===== src/rtl/ms_ctrl_pkg.sv =====
// Shared types and constants for the millisecond counter controller.
package ms_ctrl_pkg;

  typedef enum logic [1:0] {
    ST_IDLE = 2'd0,
    ST_RUN  = 2'd1,
    ST_HOLD = 2'd2
  } state_t;

  localparam int         BCD_W    = 4;
  localparam int         N_DIGITS = 4;
  localparam logic [3:0] BCD_MAX  = 4'd9;

endpackage


===== src/rtl/bcd_digit.sv =====
// One decimal digit of the millisecond count; carry is combinational so a
// single increment ripples through every digit within the same cycle.
module bcd_digit
  import ms_ctrl_pkg::*;
(
  input  logic             clk,
  input  logic             rst_n,
  input  logic             clr,
  input  logic             inc,
  output logic [BCD_W-1:0] q,
  output logic             carry
);

  assign carry = inc & (q == BCD_MAX);

  always_ff @(posedge clk or negedge rst_n) begin
    if (!rst_n) begin
      q <= '0;
    end else if (clr) begin
      q <= '0;
    end else if (inc) begin
      q <= carry ? '0 : q + 1'b1;
    end
  end

endmodule


===== src/rtl/ms_counter_ctrl.sv =====
// Run/stop/clear controller: input synchronizers, run FSM, 1 ms prescaler
// and a saturating 4-digit BCD millisecond count with overflow flag.
module ms_counter_ctrl
  import ms_ctrl_pkg::*;
#(
  parameter int TICK_DIV = 100000,
  parameter int PRE_W    = 17
) (
  input  logic                      clk,
  input  logic                      rst_n,
  input  logic                      start,
  input  logic                      stop,
  input  logic                      clr,
  output logic [BCD_W*N_DIGITS-1:0] ms_bcd,
  output logic                      ms_tick,
  output logic                      running,
  output logic                      ovf
);

  localparam logic [PRE_W-1:0] PRE_LAST = PRE_W'(TICK_DIV - 1);

  logic [2:0]          sync_p0, sync_p1, sync_p2;  // {clr, stop, start}
  logic [2:0]          ev;
  logic                clr_ev, stop_ev, start_ev;
  state_t              state, state_nxt;
  logic [PRE_W-1:0]    pre, pre_nxt;
  logic                tick_inc, ovf_set, sat;
  logic [N_DIGITS-1:0] inc_d, carry_d;
  logic                carry_unused;

  // Stage p0/p1 synchronize, p2 delays for rising-edge detection
  always_ff @(posedge clk or negedge rst_n) begin
    if (!rst_n) begin
      sync_p0 <= '0;
      sync_p1 <= '0;
      sync_p2 <= '0;
    end else begin
      sync_p0 <= {clr, stop, start};
      sync_p1 <= sync_p0;
      sync_p2 <= sync_p1;
    end
  end

  assign ev       = sync_p1 & ~sync_p2;
  assign clr_ev   = ev[2];
  assign stop_ev  = ev[1] & ~ev[2];
  assign start_ev = ev[0] & ~ev[1] & ~ev[2];

  assign sat = (ms_bcd == {N_DIGITS{BCD_MAX}});

  always_comb begin
    state_nxt = state;
    pre_nxt   = pre;
    tick_inc  = 1'b0;
    ovf_set   = 1'b0;
    case (state)
      ST_IDLE: begin
        pre_nxt = '0;
        if (start_ev) state_nxt = ST_RUN;
      end
      ST_RUN: begin
        if (stop_ev) begin
          state_nxt = ST_HOLD;
        end else if (pre == PRE_LAST) begin
          pre_nxt = '0;
          if (sat) begin
            ovf_set   = 1'b1;
            state_nxt = ST_HOLD;
          end else begin
            tick_inc = 1'b1;
          end
        end else begin
          pre_nxt = pre + 1'b1;
        end
      end
      ST_HOLD: begin
        if (start_ev && !ovf) state_nxt = ST_RUN;
      end
      default: state_nxt = ST_IDLE;
    endcase
    if (clr_ev) begin
      state_nxt = ST_IDLE;
      pre_nxt   = '0;
      tick_inc  = 1'b0;
      ovf_set   = 1'b0;
    end
  end

  always_ff @(posedge clk or negedge rst_n) begin
    if (!rst_n) begin
      state   <= ST_IDLE;
      pre     <= '0;
      ms_tick <= 1'b0;
      running <= 1'b0;
      ovf     <= 1'b0;
    end else begin
      state   <= state_nxt;
      pre     <= pre_nxt;
      ms_tick <= tick_inc;
      running <= (state_nxt == ST_RUN);
      ovf     <= clr_ev ? 1'b0 : (ovf | ovf_set);
    end
  end

  // Units digit takes the tick; each higher digit takes the carry below it
  assign inc_d        = {carry_d[N_DIGITS-2:0], tick_inc};
  assign carry_unused = carry_d[N_DIGITS-1];

  for (genvar i = 0; i < N_DIGITS; i++) begin : g_digit
    bcd_digit u_digit (
      .clk   (clk),
      .rst_n (rst_n),
      .clr   (clr_ev),
      .inc   (inc_d[i]),
      .q     (ms_bcd[i*BCD_W +: BCD_W]),
      .carry (carry_d[i])
    );
  end

endmodule


===== config.mk =====
export PLATFORM = ihp-sg13g2
export DESIGN_NAME = ms_counter_ctrl
export DESIGN_NICKNAME = d
export VERILOG_FILES = /design/src/rtl/ms_ctrl_pkg.sv /design/src/rtl/bcd_digit.sv /design/src/rtl/ms_counter_ctrl.sv
export SDC_FILE = /design/constraint.sdc
export NUM_CORES = 1
export LEC_CHECK = 0
export BUFFER_PORTS_ARGS = -buffer_cell sg13g2_buf_2
export CAP_MARGIN = 5
export CORE_UTILIZATION = 53
export CTS_CLUSTER_DIAMETER = 60
export CTS_CLUSTER_SIZE = 6
export DETAILED_ROUTE_END_ITERATION = 8
export PLACE_DENSITY = 0.78
export SKIP_CTS_REPAIR_TIMING = 1
export SLEW_MARGIN = 20
export SYNTH_ARGS = -nofsm -noshare
export SYNTH_HDL_FRONTEND = slang
export SYNTH_SLANG_ARGS = --single-unit

===== constraint.sdc =====
create_clock -name clk -period 1.3 [get_ports clk]
set_input_delay 0.13 -clock clk [delete_from_list [all_inputs] [get_ports clk]]
set_output_delay 0.13 -clock clk [all_outputs]
set_load 0.01 [all_outputs]

* After elaboration in Yosys (flattened, before gate mapping)
Cells that the tools add are included.
** Storage, ports and cells
- Word-level logic and storage cells :: 82
- Bits in registers :: 47
- Output and inout bits :: 19
** Cells by class
- Muxes and demuxes :: 34
- Bitwise logic cells :: 12
- Reduce and logical (&&, ||, !) cells :: 9
- Eq/ne operators :: 10
- Add/subtract/negate cells :: 5
** Operators with widths (count)
- two-way mux 17 bit :: 3
- two-way mux 4 bit :: 12
- one-hot mux 17 bit (2 select lines) :: 1
- adder 17 x 1 -> 17 bit (second input constant) :: 1
- == test 17 bit (second input constant) :: 1
- adder 4 x 1 -> 4 bit (second input constant) :: 4
- == test 16 bit (second input constant) :: 1
- == test 4 bit (second input constant) :: 4
- two-way mux 2 bit :: 6
- two-way mux 1 bit :: 11
- nonzero test 2 bit :: 4
- AND 1 bit :: 7
- one-hot mux 2 bit (3 select lines) :: 1
- == test 2 x 1 -> 1 bit (second input constant) :: 2
- AND 3 bit :: 1
- != test 3 bit (second input constant) :: 1
- NOT 3 bit :: 1
- nonzero test 3 bit :: 1
- == test 2 bit (second input constant) :: 1
- logical NOT 2 bit :: 1
- NOT 1 bit :: 2
- AND reduction 2 bit :: 1
- logical AND 1 bit :: 1
- logical NOT 1 bit :: 1
- OR 1 bit :: 1

* Longest topological paths before layout
Gate-level depths: netlist of run 1.
- Depth in word-level cells :: 14
- Gate-level depth with buffers :: 7

* By module
Synthesis of run 1 repeated with hierarchy kept, for this count alone.
** Second synthesis, totals
- Cell total of the unflattened synthesis :: 240
- Area total of the unflattened synthesis :: 4116.8 um2
** Modules (own cells, without submodules)
- ms_counter_ctrl :: sequential area each 1469.7 um2, area an instance 2563.7 um2, cells each 144, times used 1
- bcd_digit :: sequential area each 196.0 um2, area an instance 388.3 um2, cells each 24, times used 4

* Worst setup path before layout of run 1
OpenSTA, ideal clock, no wires.
- Path type :: register -> register
- Start point :: register state[0]
- End point :: register g_digit[3].u_digit.q[2]
- Data required time :: 1.178 ns
- Path slack :: 0.000 ns
- Stages on the path, launching flop included :: 8
- Period minus slack after synthesis :: 1.300 ns
- Setup time :: 0.122 ns
- Data arrival time :: 1.178 ns
- Cell sequence :: dfrbpq_1 nor2b_1 nand3_1 buf_2 or4_1 buf_4 nor4_2 mux2_1
** Between the ends
- Cells in the longest elaborated chain, start to end :: 10
** Ends and longest elaborated chain
- start, declared :: RTL line ms_counter_ctrl.sv:25 : state_t state, state_nxt;
- start signal, assigned :: RTL line ms_counter_ctrl.sv:97 : state <= state_nxt;
- == test 2 x 1 -> 1 bit * :: RTL line ms_counter_ctrl.sv:56 : case (state)
- two-way mux 1 bit * :: RTL line ms_counter_ctrl.sv:56
- two-way mux 1 bit * :: RTL line ms_counter_ctrl.sv:81 : if (clr_ev) begin
- AND 1 bit * (3 in a row) :: RTL line bcd_digit.sv:14 : assign carry = inc & (q == BCD_MAX);
- AND 1 bit :: RTL line bcd_digit.sv:14
- two-way mux 4 bit :: RTL line bcd_digit.sv:22 : q <= carry ? '0 : q + 1'b1;
- two-way mux 4 bit :: RTL line bcd_digit.sv:21 : end else if (inc) begin
- two-way mux 4 bit :: RTL line bcd_digit.sv:19 : end else if (clr) begin
- end signal, assigned :: RTL line bcd_digit.sv:22
- end, declared :: RTL line bcd_digit.sv:10 : output logic [BCD_W-1:0] q,
Every way passes the cells marked *; elsewhere a longest branch is shown, timed or not. The select of a mux whose other input is x is not followed.
A chain may end at the register's enable or synchronous reset.

* Final worst setup path of run 1
- Start point :: register pre[5]
- End point :: register g_digit[1].u_digit.q[2]
** Between the ends
- Cells in the longest elaborated chain, start to end :: 10
** Ends and longest elaborated chain
- start, declared :: RTL line ms_counter_ctrl.sv:26 : logic [PRE_W-1:0] pre, pre_nxt;
- start signal, assigned :: RTL line ms_counter_ctrl.sv:98 : pre <= pre_nxt;
- == test 17 bit * :: RTL line ms_counter_ctrl.sv:64 : end else if (pre == PRE_LAST) begin
- two-way mux 1 bit * :: RTL line ms_counter_ctrl.sv:64
- two-way mux 1 bit * :: RTL line ms_counter_ctrl.sv:62 : if (stop_ev) begin
- two-way mux 1 bit * :: RTL line ms_counter_ctrl.sv:56
- two-way mux 1 bit * :: RTL line ms_counter_ctrl.sv:81
- AND 1 bit * :: RTL line bcd_digit.sv:14
- AND 1 bit :: RTL line bcd_digit.sv:14
- two-way mux 4 bit :: RTL line bcd_digit.sv:22
- two-way mux 4 bit :: RTL line bcd_digit.sv:21
- two-way mux 4 bit :: RTL line bcd_digit.sv:19
- end signal, assigned :: RTL line bcd_digit.sv:22
- end, declared :: RTL line bcd_digit.sv:10
Marked as above.

==> results of run 1 <==
==> worst max-delay path, stage by stage, from the launching register on <==
cell      delay [ps]
dfrbpq_2         200
nor4_2           140
nand4_1          200
or4_1            250
buf_8            100
nor3_1           120
mux2_1           180
==> through the flow <==
step	std cells	hold WS [ps]	util	total power [mW]
2_1_floorplan	275	162	-	2.02
3_3_place_gp	343	188	0.609	2.07
3_5_place_dp	343	186	0.609	2.08
4_1_cts	354	-24.4	0.626	2.62
5_1_grt	365	127	0.656	2.69
6_report	365	142	0.656	2.62
==> synthesized netlist by cell type (all sizes together) <==
library cell  number
dfrbpq            46
nor2              33
o21ai             19
nand2             17
inv               16
a21oi             14
nor3              14
nand2b            13
nand3             12
nand4             11
buf               10
mux2              10
nor4               9
and2               8
or4                8
xor2               8
and4               5
or2                5
nor2b              4
a21o               3
or3                3
xnor2              3
a22oi              2
and3               1
nand3b             1
==> power by group <==
group | internal (mW) | switching (mW) | total, mW
clock | 0.259 | 0.303 | 0.562
combinational | 0.0481 | 0.0811 | 0.129
sequential | 1.92 | 0.00807 | 1.93
total | 2.23 | 0.392 | 2.62
==> state kept, by name, summed over array words and instances (netlist names) <==
signal             flops
state                  2
sync_p2                3
pre                   17
ovf                    1
sync_p1                3
sync_p0                3
ms_tick                1
g_digit.u_digit.q     16
==> cell usage in the layout (no fill, tap or decap), types with 2 or more instances in the layout <==
| cell | count |
|---|---|
| o21ai_1 | 19 |
| or3_1 | 2 |
| nor2_1 | 31 |
| and4_1 | 4 |
| nor2_2 | 2 |
| buf_8 | 4 |
| nand2_1 | 17 |
| inv_1 | 18 |
| or2_1 | 5 |
| nand2b_1 | 13 |
| dfrbpq_1 | 42 |
| mux2_1 | 10 |
| nor3_2 | 7 |
| buf_1 | 52 |
| nor2b_1 | 3 |
| xor2_1 | 8 |
| dfrbpq_2 | 4 |
| a21o_1 | 3 |
| xnor2_1 | 3 |
| nand3_1 | 12 |
| buf_2 | 29 |
| a22oi_1 | 2 |
| nand4_1 | 11 |
| nor4_2 | 8 |
| and2_1 | 8 |
| or4_1 | 8 |
| nor3_1 | 7 |
| dlygate4sd3_1 | 3 |
| buf_4 | 10 |
| a21oi_1 | 13 |
==> how the worst min path moves through the flow <==
stage | cells after the start | to | start
after floorplan | 0 | sync_p0[0] | start
after global placement | 0 | sync_p1[0] | sync_p0[0]
after detailed placement | 0 | sync_p1[2] | sync_p0[2]
after CTS | 1 | sync_p0[1] | stop
after global routing | 1 | pre[13] | rst_n
final | 1 | pre[13] | rst_n
==> final cells by class <==
| cell class | count | share of cell area |
|---|---|---|
| flip-flops and latches | 46 | 0.412 |
| multi-input cells | 203 | 0.401 |
| repair buffers | 89 | 0.146 |
| clock buffers | 9 | 0.0238 |
| inverters | 16 | 0.0159 |
| clock inverters | 2 | 0.00198 |
==> metal layers <==
metal / up-vias / track usage / routed length, µm
Metal4: 0 / 0 / 188
Metal3: 52 / 0.109 / 3350
Metal2: 1006 / 0.193 / 4840
Metal5: - / 0 / 0
Metal1: 1186 / - / -
==> logic make-up (layout without fill, tap and decap cells) <==
kind of cell | count (synthesis) | count (layout) | share of synthesized area
and+or+nand+nor | 144 | 144 | 0.308
DFF | 46 | 46 | 0.495
AOI/OAI and AO/OA | 38 | 38 | 0.0789
buffers and inverters | 26 | 116 | 0.0426
xor gates and xnor gates | 11 | 11 | 0.0351
muxes | 10 | 10 | 0.0399
==> results.sh, run 1 <==
export IMPL_status="finished clean"
export IMPL_synth_area_per_cell_um2=16.6
export IMPL_ys_ff_latch=46
export IMPL_hpwl_um=6280
export IMPL_tns_ps=0
export IMPL_finClkSkew_ps=4.36
export IMPL_diodes=0
export IMPL_arrival_ps=1420
export IMPL_drtIter0Drc=159
export IMPL_cts_made_buffers=9
export IMPL_synth_area_mm2=0.00455
export IMPL_path_class="reg2reg"
export IMPL_gp_congestion=0.472
export IMPL_max_freq_mhz=770
export IMPL_crit_path_end_kind="flip-flop"
export IMPL_die_height_um=128
export IMPL_synth_top_area_cell="dfrbpq_1"
export IMPL_syn_inst=275
export IMPL_drive_gt1_frac=0.186
export IMPL_final_max_slew_violation_count=0
export IMPL_reg2reg_to="g_digit[1].u_digit.q[2]"
export IMPL_fp_dieArea_mm2=0.0163
export IMPL_setup_viol=0
export IMPL_via_per_inst=6.15
export IMPL_clock_latency_ps=230
export IMPL_cts_num_sinks=46
export IMPL_cp_startpoint="pre[5]"
export IMPL_tap_cells=0
export IMPL_grt_overflow=0
export IMPL_grt_pass1_wl_um=13100
export IMPL_hold_violations=0
export IMPL_syn_num_nets=280
export IMPL_final_antenna_net_count=0
export IMPL_post_place_ws_ps=-69.0
export IMPL_ir_drop_v=0.00636
export IMPL_port_buffers=23
export IMPL_drv_fanout=0
export IMPL_synth_distinct_cells=32
export IMPL_max_slew_margin_rel=0.890
export IMPL_final_area_mm2=0.00549
export IMPL_rows=24
export IMPL_yosys_top_cells_area="dfrbpq_1 (50%), nor2_1 (5.1%), mux2_1 (4.0%)"
export IMPL_wl_per_cell_um=23.0
export IMPL_worstSetupStartpointType="flip-flop"
export IMPL_tightest_slew_ps=277
export IMPL_period_share=0.999
export IMPL_cts_max_level=3
export IMPL_drcViolationCount=0
export IMPL_die_w_um=128
export IMPL_wl_um=8380
export IMPL_path_max_fanout=7
export IMPL_firstDrtPassIters=4
export IMPL_yosysTopAreaCellShare=0.495
export IMPL_layout_setup_ws_ps=1.68
export IMPL_hold_class="in2async"
export IMPL_rsz0062_at_grt="true"
export IMPL_ys_warn_count=1
export IMPL_grt_usage=0.0729
export IMPL_cts_path_max_buffers=2
export IMPL_endpoint="g_digit[1].u_digit.q[2]"
export IMPL_grt_pass1_vias=2202
export IMPL_reg2reg_from="pre[5]"
export IMPL_nFillCells=420
export IMPL_regToRegSetupSlack_ps=2
export IMPL_grt_max_degree=9
export IMPL_multiInputGateArea_mm2=0.00220
export IMPL_leakage_nw=204
export IMPL_post_dp_cell_area_mm2=0.00509
export IMPL_layout_area_seq_mm2=0.00226
export IMPL_initial_utilization=0.544
export IMPL_vias=2244
export IMPL_max_cap_violations=0
export IMPL_ys_seq_area_frac=0.495
export IMPL_nets=370
export IMPL_finalCriticalPeriod_ps=1300
export IMPL_required_ps=1420
export IMPL_clkTransAtPathRegs_ps=50
export IMPL_power_density_mw_per_mm2=478
export IMPL_antenna_found_initial=0
export IMPL_area_growth_pct=20.5
export IMPL_io_pins=24
export IMPL_r2r_worst_path_cells=6
export IMPL_core_mm2=0.00836
export IMPL_cts_root_buf="buf_4"
export IMPL_cts_tree="built"
(Power assumes the default switching activity.)
==> run 2, diff against run 1 <==
--- a/config.mk
+++ b/config.mk
@@ -7,11 +7,12 @@
 export LEC_CHECK = 0
 export BUFFER_PORTS_ARGS = -buffer_cell sg13g2_buf_2
 export CAP_MARGIN = 5
-export CORE_UTILIZATION = 53
+export CORE_MARGIN = 24
+export CORE_UTILIZATION = 50
 export CTS_CLUSTER_DIAMETER = 60
 export CTS_CLUSTER_SIZE = 6
 export DETAILED_ROUTE_END_ITERATION = 8
-export PLACE_DENSITY = 0.78
+export PLACE_DENSITY = 0.74
 export SKIP_CTS_REPAIR_TIMING = 1
 export SLEW_MARGIN = 20
 export SYNTH_ARGS = -nofsm -noshare
==> results.sh, run 2 (synthesis results as in run 1) <==
export IMPL_status="finished with violations"
export IMPL_violations="setup timing"
export IMPL_pwr_share_seq=0.736
export IMPL_cts_max_level=3
export IMPL_final_max_slew_violation_count=0
export IMPL_period_share=1.02
export IMPL_cts_num_sinks=46
export IMPL_drive_gt1_frac=0.207
export IMPL_hpwl_um=6120
export IMPL_clock_latency_ps=230
export IMPL_wl_per_cell_um=22.7
export IMPL_switching_share=0.151
export IMPL_power_density_mw_per_mm2=475
export IMPL_multiInputGateArea_mm2=0.00221
export IMPL_final_core_util=0.641
export IMPL_finalCriticalPeriod_ps=1330
export IMPL_layout_commonest_cell="buf_1"
export IMPL_cts_path_max_buffers=2
export IMPL_combPwrFrac=0.048
export IMPL_grt_pass1_vias=2198
export IMPL_io_pins=24
export IMPL_hold_violations=0
export IMPL_final_antenna_net_count=0
export IMPL_final_area_mm2=0.00552
export IMPL_max_freq_mhz=754
export IMPL_crit_path_end_kind="flip-flop"
export IMPL_pwr_share_clk=0.216
export IMPL_path_class="reg2reg"
export IMPL_cts_root_buf="buf_4"
export IMPL_initial_utilization=0.528
export IMPL_tap_cells=0
export IMPL_fp_dieArea_mm2=0.0206
export IMPL_wl_um=8320
export IMPL_clkTransAtPathRegs_ps=50
export IMPL_core_mm2=0.00862
export IMPL_grt_pass1_wl_um=13500
export IMPL_max_cap_violations=0
export IMPL_die_w_um=143
export IMPL_largest_reg_flops=17
export IMPL_tns_ps=-26.7
export IMPL_drcViolationCount=0
export IMPL_final_cell_mix="buf_1 (49), dfrbpq_1 (43), buf_2 (33)"
export IMPL_nets=372
export IMPL_regMostFlops="pre"
export IMPL_finClkSkew_ps=5.80
export IMPL_area_growth_pct=21.4
export IMPL_rsz0062_at_grt="true"
export IMPL_p_switching_mw=0.395
export IMPL_max_slew_margin_rel=0.895
export IMPL_drtIter0Drc=190
export IMPL_cts_made_buffers=9
export IMPL_cell_internal_pwr_mw=2.23
export IMPL_required_ps=1420
export IMPL_tightest_slew_ps=262
export IMPL_reg_top3="pre: 17 flops, g_digit.u_digit.q: 16 flops"
export IMPL_via_per_inst=6.10
export IMPL_p_total_mw=2.62
export IMPL_layout_area_seq_mm2=0.00226
export IMPL_worstSetupStartpointType="flip-flop"
export IMPL_vias=2237
export IMPL_antenna_found_initial=0
export IMPL_drv_fanout=0
export IMPL_die_height_um=143
export IMPL_cts_tree="built"
export IMPL_rows=24
export IMPL_firstDrtPassIters=4
export IMPL_leakage_nw=219
export IMPL_setup_viol=1
export IMPL_hold_class="in2async"
export IMPL_ir_drop_v=0.00409
export IMPL_arrival_ps=1440
export IMPL_grt_overflow=0
export IMPL_diodes=0
export IMPL_nFillCells=448
export IMPL_path_max_fanout=7
export IMPL_port_buffers=23
export IMPL_layout_setup_ws_ps=-26.7
export IMPL_grt_usage=0.0580
export IMPL_grt_max_degree=9
export IMPL_post_dp_cell_area_mm2=0.00507
export IMPL_gp_congestion=0.469
## run 2: cell types whose count changed in the layout (fill, tap and decap cells not counted), moves of 2 or more
| cell | previous run | this run |
|---|---|---|
| buf_1 | 52 | 49 |
| nor4_2 | 8 | 6 |
| nor4_1 | 1 | 3 |
| nand2b_2 | 0 | 3 |
| buf_2 | 29 | 33 |
| nand2b_1 | 13 | 10 |
## run 2: path summary, 6_finish.rpt
| check | start | to | slack, ps | cells after the start |
|---|---|---|---|---|
| worst max-delay path | pre[3] | g_digit[0].u_digit.q[2] | -30 | 7 |
| worst min-delay path | rst_n | g_digit[0].u_digit.q[0] | 150 | 1 |
| worst max register to register | pre[3] | g_digit[0].u_digit.q[2] | -30 | 7 |
| worst min register to register | sync_p0[1] | sync_p1[1] | 200 | 0 |
| max in group asynchronous | rst_n | sync_p1[1] | 750 | 3 |
| min in group clk | sync_p0[1] | sync_p1[1] | 200 | 0 |
## run 2: routing by layer
layer / part of all wire / wire length (µm) / GRT usage
Metal5: 0.0046 / 38 / 0
Metal2: 0.54 / 4530 / 0.147
Metal3: 0.43 / 3550 / 0.0914
Metal4: 0.025 / 210 / 0
## run 2: layout make-up
cell class / count / area share
Clock buffer: 9 / 0.0236
Clock inverter: 2 / 0.00197
Inverter: 16 / 0.0158
Multi-Input combinational cell: 203 / 0.400
Sequential cell: 46 / 0.409
Timing Repair Buffer: 91 / 0.150
## run 2: power groups by stage
stage | Combinational (mW) | Clock [mW] | Sequential (mW)
after global placement | 0.116 | 0 | 1.95
after global routing | 0.142 | 0.636 | 1.93
after floorplan | 0.0568 | 0 | 1.96
final | 0.126 | 0.566 | 1.93
after CTS | 0.119 | 0.580 | 1.93
after detailed placement | 0.118 | 0 | 1.96
## run 2: worst max-delay path, cell delays in order (launching register included)
cell,delay [ps]
dfrbpq_1,190
nand4_1,160
buf_1,100
or2_1,140
or4_1,170
buf_4,110
nor3_1,150
mux2_1,190
## run 2: stage by stage
stage | cells | setup WS, ps | hold WS, ps
global route | 367 | -103 | 120
CTS | 353 | -3.43 | -28.9
floorplan | 275 | 16.3 | 162
detailed placement | 342 | 1.74 | 189
finish | 367 | -26.7 | 145
global placement | 342 | 16.7 | 185
==> run 3, diff against run 2 <==
--- a/config.mk
+++ b/config.mk
@@ -7,12 +7,14 @@
 export LEC_CHECK = 0
 export BUFFER_PORTS_ARGS = -buffer_cell sg13g2_buf_2
 export CAP_MARGIN = 5
+export CELL_PAD_IN_SITES_DETAIL_PLACEMENT = 0
+export CELL_PAD_IN_SITES_GLOBAL_PLACEMENT = 1
 export CORE_MARGIN = 24
-export CORE_UTILIZATION = 50
+export CORE_UTILIZATION = 43
 export CTS_CLUSTER_DIAMETER = 60
 export CTS_CLUSTER_SIZE = 6
 export DETAILED_ROUTE_END_ITERATION = 8
-export PLACE_DENSITY = 0.74
+export PLACE_DENSITY = 0.83
 export SKIP_CTS_REPAIR_TIMING = 1
 export SLEW_MARGIN = 20
 export SYNTH_ARGS = -nofsm -noshare
==> results.sh, run 3 (synthesis results as in run 1) <==
export IMPL_final_max_slew_violation_count=0
export IMPL_status="finished with violations"
export IMPL_cts_root_buf="buf_4"
export IMPL_pwr_share_seq=0.734
export IMPL_finalHoldWorstSlack_ps=122
export IMPL_wl_per_cell_um=23.1
export IMPL_regMostFlops="pre"
export IMPL_max_cap_violations=0
export IMPL_max_stage_delay_ps=290
export IMPL_switching_share=0.152
export IMPL_violations="setup timing"
export IMPL_grt_pass1_wl_um=13600
export IMPL_firstDrtPassIters=4
export IMPL_clkTransAtPathRegs_ps=50
export IMPL_p_total_mw=2.63
export IMPL_finClkSkew_ps=6.03
export IMPL_path_class="reg2reg"
export IMPL_crit_chain="nand4_1 > or2_1 > or4_2 > buf_8 > nor3_1 > mux2_1"
export IMPL_hpwl_um=6500
export IMPL_cts_made_buffers=9
export IMPL_diodes=0
export IMPL_finalCriticalPeriod_ps=1330
export IMPL_ir_drop_v=0.00524
export IMPL_grt_pass1_vias=2228
export IMPL_gp_congestion=0.473
export IMPL_largest_reg_flops=17
export IMPL_reg2reg_to="g_digit[0].u_digit.q[2]"
export IMPL_grt_overflow=0
export IMPL_cts_tree="built"
export IMPL_reg2reg_from="pre[1]"
export IMPL_dpl_cell_count=347
export IMPL_via_per_inst=5.97
export IMPL_cell_internal_pwr_mw=2.23
export IMPL_crit_path_end_kind="flip-flop"
export IMPL_antenna_found_initial=0
export IMPL_p_switching_mw=0.399
export IMPL_path_max_fanout=5
export IMPL_pwr_share_clk=0.216
export IMPL_setup_viol=4
export IMPL_cts_path_max_buffers=2
export IMPL_max_slew_margin_rel=0.862
export IMPL_reg_top3="pre: 17 flops, g_digit.u_digit.q: 16 flops"
export IMPL_hold_violations=0
export IMPL_clock_latency_ps=240
export IMPL_wl_um=8630
export IMPL_core_mm2=0.0101
export IMPL_layout_setup_ws_ps=-33.4
export IMPL_fp_dieArea_mm2=0.0228
export IMPL_tns_ps=-106
export IMPL_grt_usage=0.0532
export IMPL_cpMaxStageDelayCell="or4_2"
export IMPL_drtIter0Drc=132
export IMPL_regToRegSetupSlack_ps=-30
export IMPL_power_density_mw_per_mm2=472
export IMPL_combPwrFrac=0.049
export IMPL_rsz0062_at_grt="true"
export IMPL_vias=2232
export IMPL_final_antenna_net_count=0
export IMPL_period_share=1.03
export IMPL_drive_gt1_frac=0.193
export IMPL_arrival_ps=1450
export IMPL_cts_num_sinks=46
export IMPL_initial_utilization=0.451
export IMPL_layout_commonest_cell="buf_1"
export IMPL_cts_max_level=3
export IMPL_port_buffers=23
export IMPL_die_height_um=151
export IMPL_fin_cells=374
export IMPL_r2r_worst_path_cells=6
export IMPL_tightest_slew_ps=346
export IMPL_worstSetupStartpointType="flip-flop"
export IMPL_tap_cells=0
export IMPL_die_w_um=151
export IMPL_final_cell_mix="buf_1 (59), dfrbpq_1 (43), nor2_1 (31)"
export IMPL_leakage_nw=305
export IMPL_drv_fanout=0
export IMPL_io_pins=24
export IMPL_rows=26
export IMPL_required_ps=1420
export IMPL_grt_max_degree=9
export IMPL_hold_class="in2async"
export IMPL_nets=379
export IMPL_drcViolationCount=0
export IMPL_area_growth_pct=22.4
export IMPL_max_freq_mhz=750
[run 3: cell types whose count changed in the layout (fill, tap and decap cells not counted), moves of 2 or more]
| cell | delta |
|---|---|
| nor3_1 | +2 |
| a21oi_2 | +3 |
| nand2b_2 | -2 |
| buf_1 | +10 |
| nor3_2 | -2 |
| nand2b_1 | +2 |
| a21oi_1 | -3 |
| buf_2 | -4 |
[run 3: how the worst max path moves through the flow]
stage | from | endpoint | slack (ps) | cells after the start
after floorplan | pre[0] | g_digit[3].u_digit.q[2] | 20 | 6
after global placement | pre[3] | g_digit[3].u_digit.q[3] | -20 | 7
after detailed placement | pre[3] | g_digit[3].u_digit.q[2] | -40 | 5
after CTS | pre[3] | g_digit[3].u_digit.q[2] | -60 | 5
after global routing | pre[5] | g_digit[1].u_digit.q[2] | -110 | 6
final | pre[1] | g_digit[0].u_digit.q[2] | -30 | 6
[run 3: critical path: cells and delay by family, from the launching register on]
family / cells / cell delay (ps)
buffers and inverters: 1 / 100
and+or+nand+nor: 4 / 750
muxes: 1 / 180
DFF: 1 / 190
[run 3: cell type report]
type	count	area, µm²
fill	578	4520
inverter	16	87.1
multi-input combinational	203	2210
timing repair buffer	98	878
sequential	46	2260
clock inverter	2	10.9
clock buffer	9	131
[run 3: stage by stage]
step,utilization,cell area [µm²],setup slack [ps]
finish,0.552,5570,-33.4
global route,0.552,5570,-109
CTS,0.520,5250,-55.0
detailed placement,0.506,5110,-42.8
global placement,0.506,5110,-21.7
floorplan,-,4560,16.3
[run 3: metal layers]
layer	track usage	vias to the layer above	part of all wire	wire (µm)
Metal5	0	-	0.00081	7
Metal4	0.000410	2	0.025	215
Metal3	0.0830	51	0.42	3670
Metal2	0.135	976	0.55	4740
Metal1	-	1203	-	-
[run 3: power groups by stage]
| stage | clock network (mW) | logic (mW) | registers [mW] |
|---|---|---|---|
| 3_5_place_dp | 0 | 0.120 | 1.96 |
| 2_1_floorplan | 0 | 0.0568 | 1.96 |
| 6_report | 0.569 | 0.130 | 1.93 |
| 5_1_grt | 0.642 | 0.146 | 1.93 |
| 3_3_place_gp | 0 | 0.117 | 1.95 |
| 4_1_cts | 0.585 | 0.121 | 1.93 |
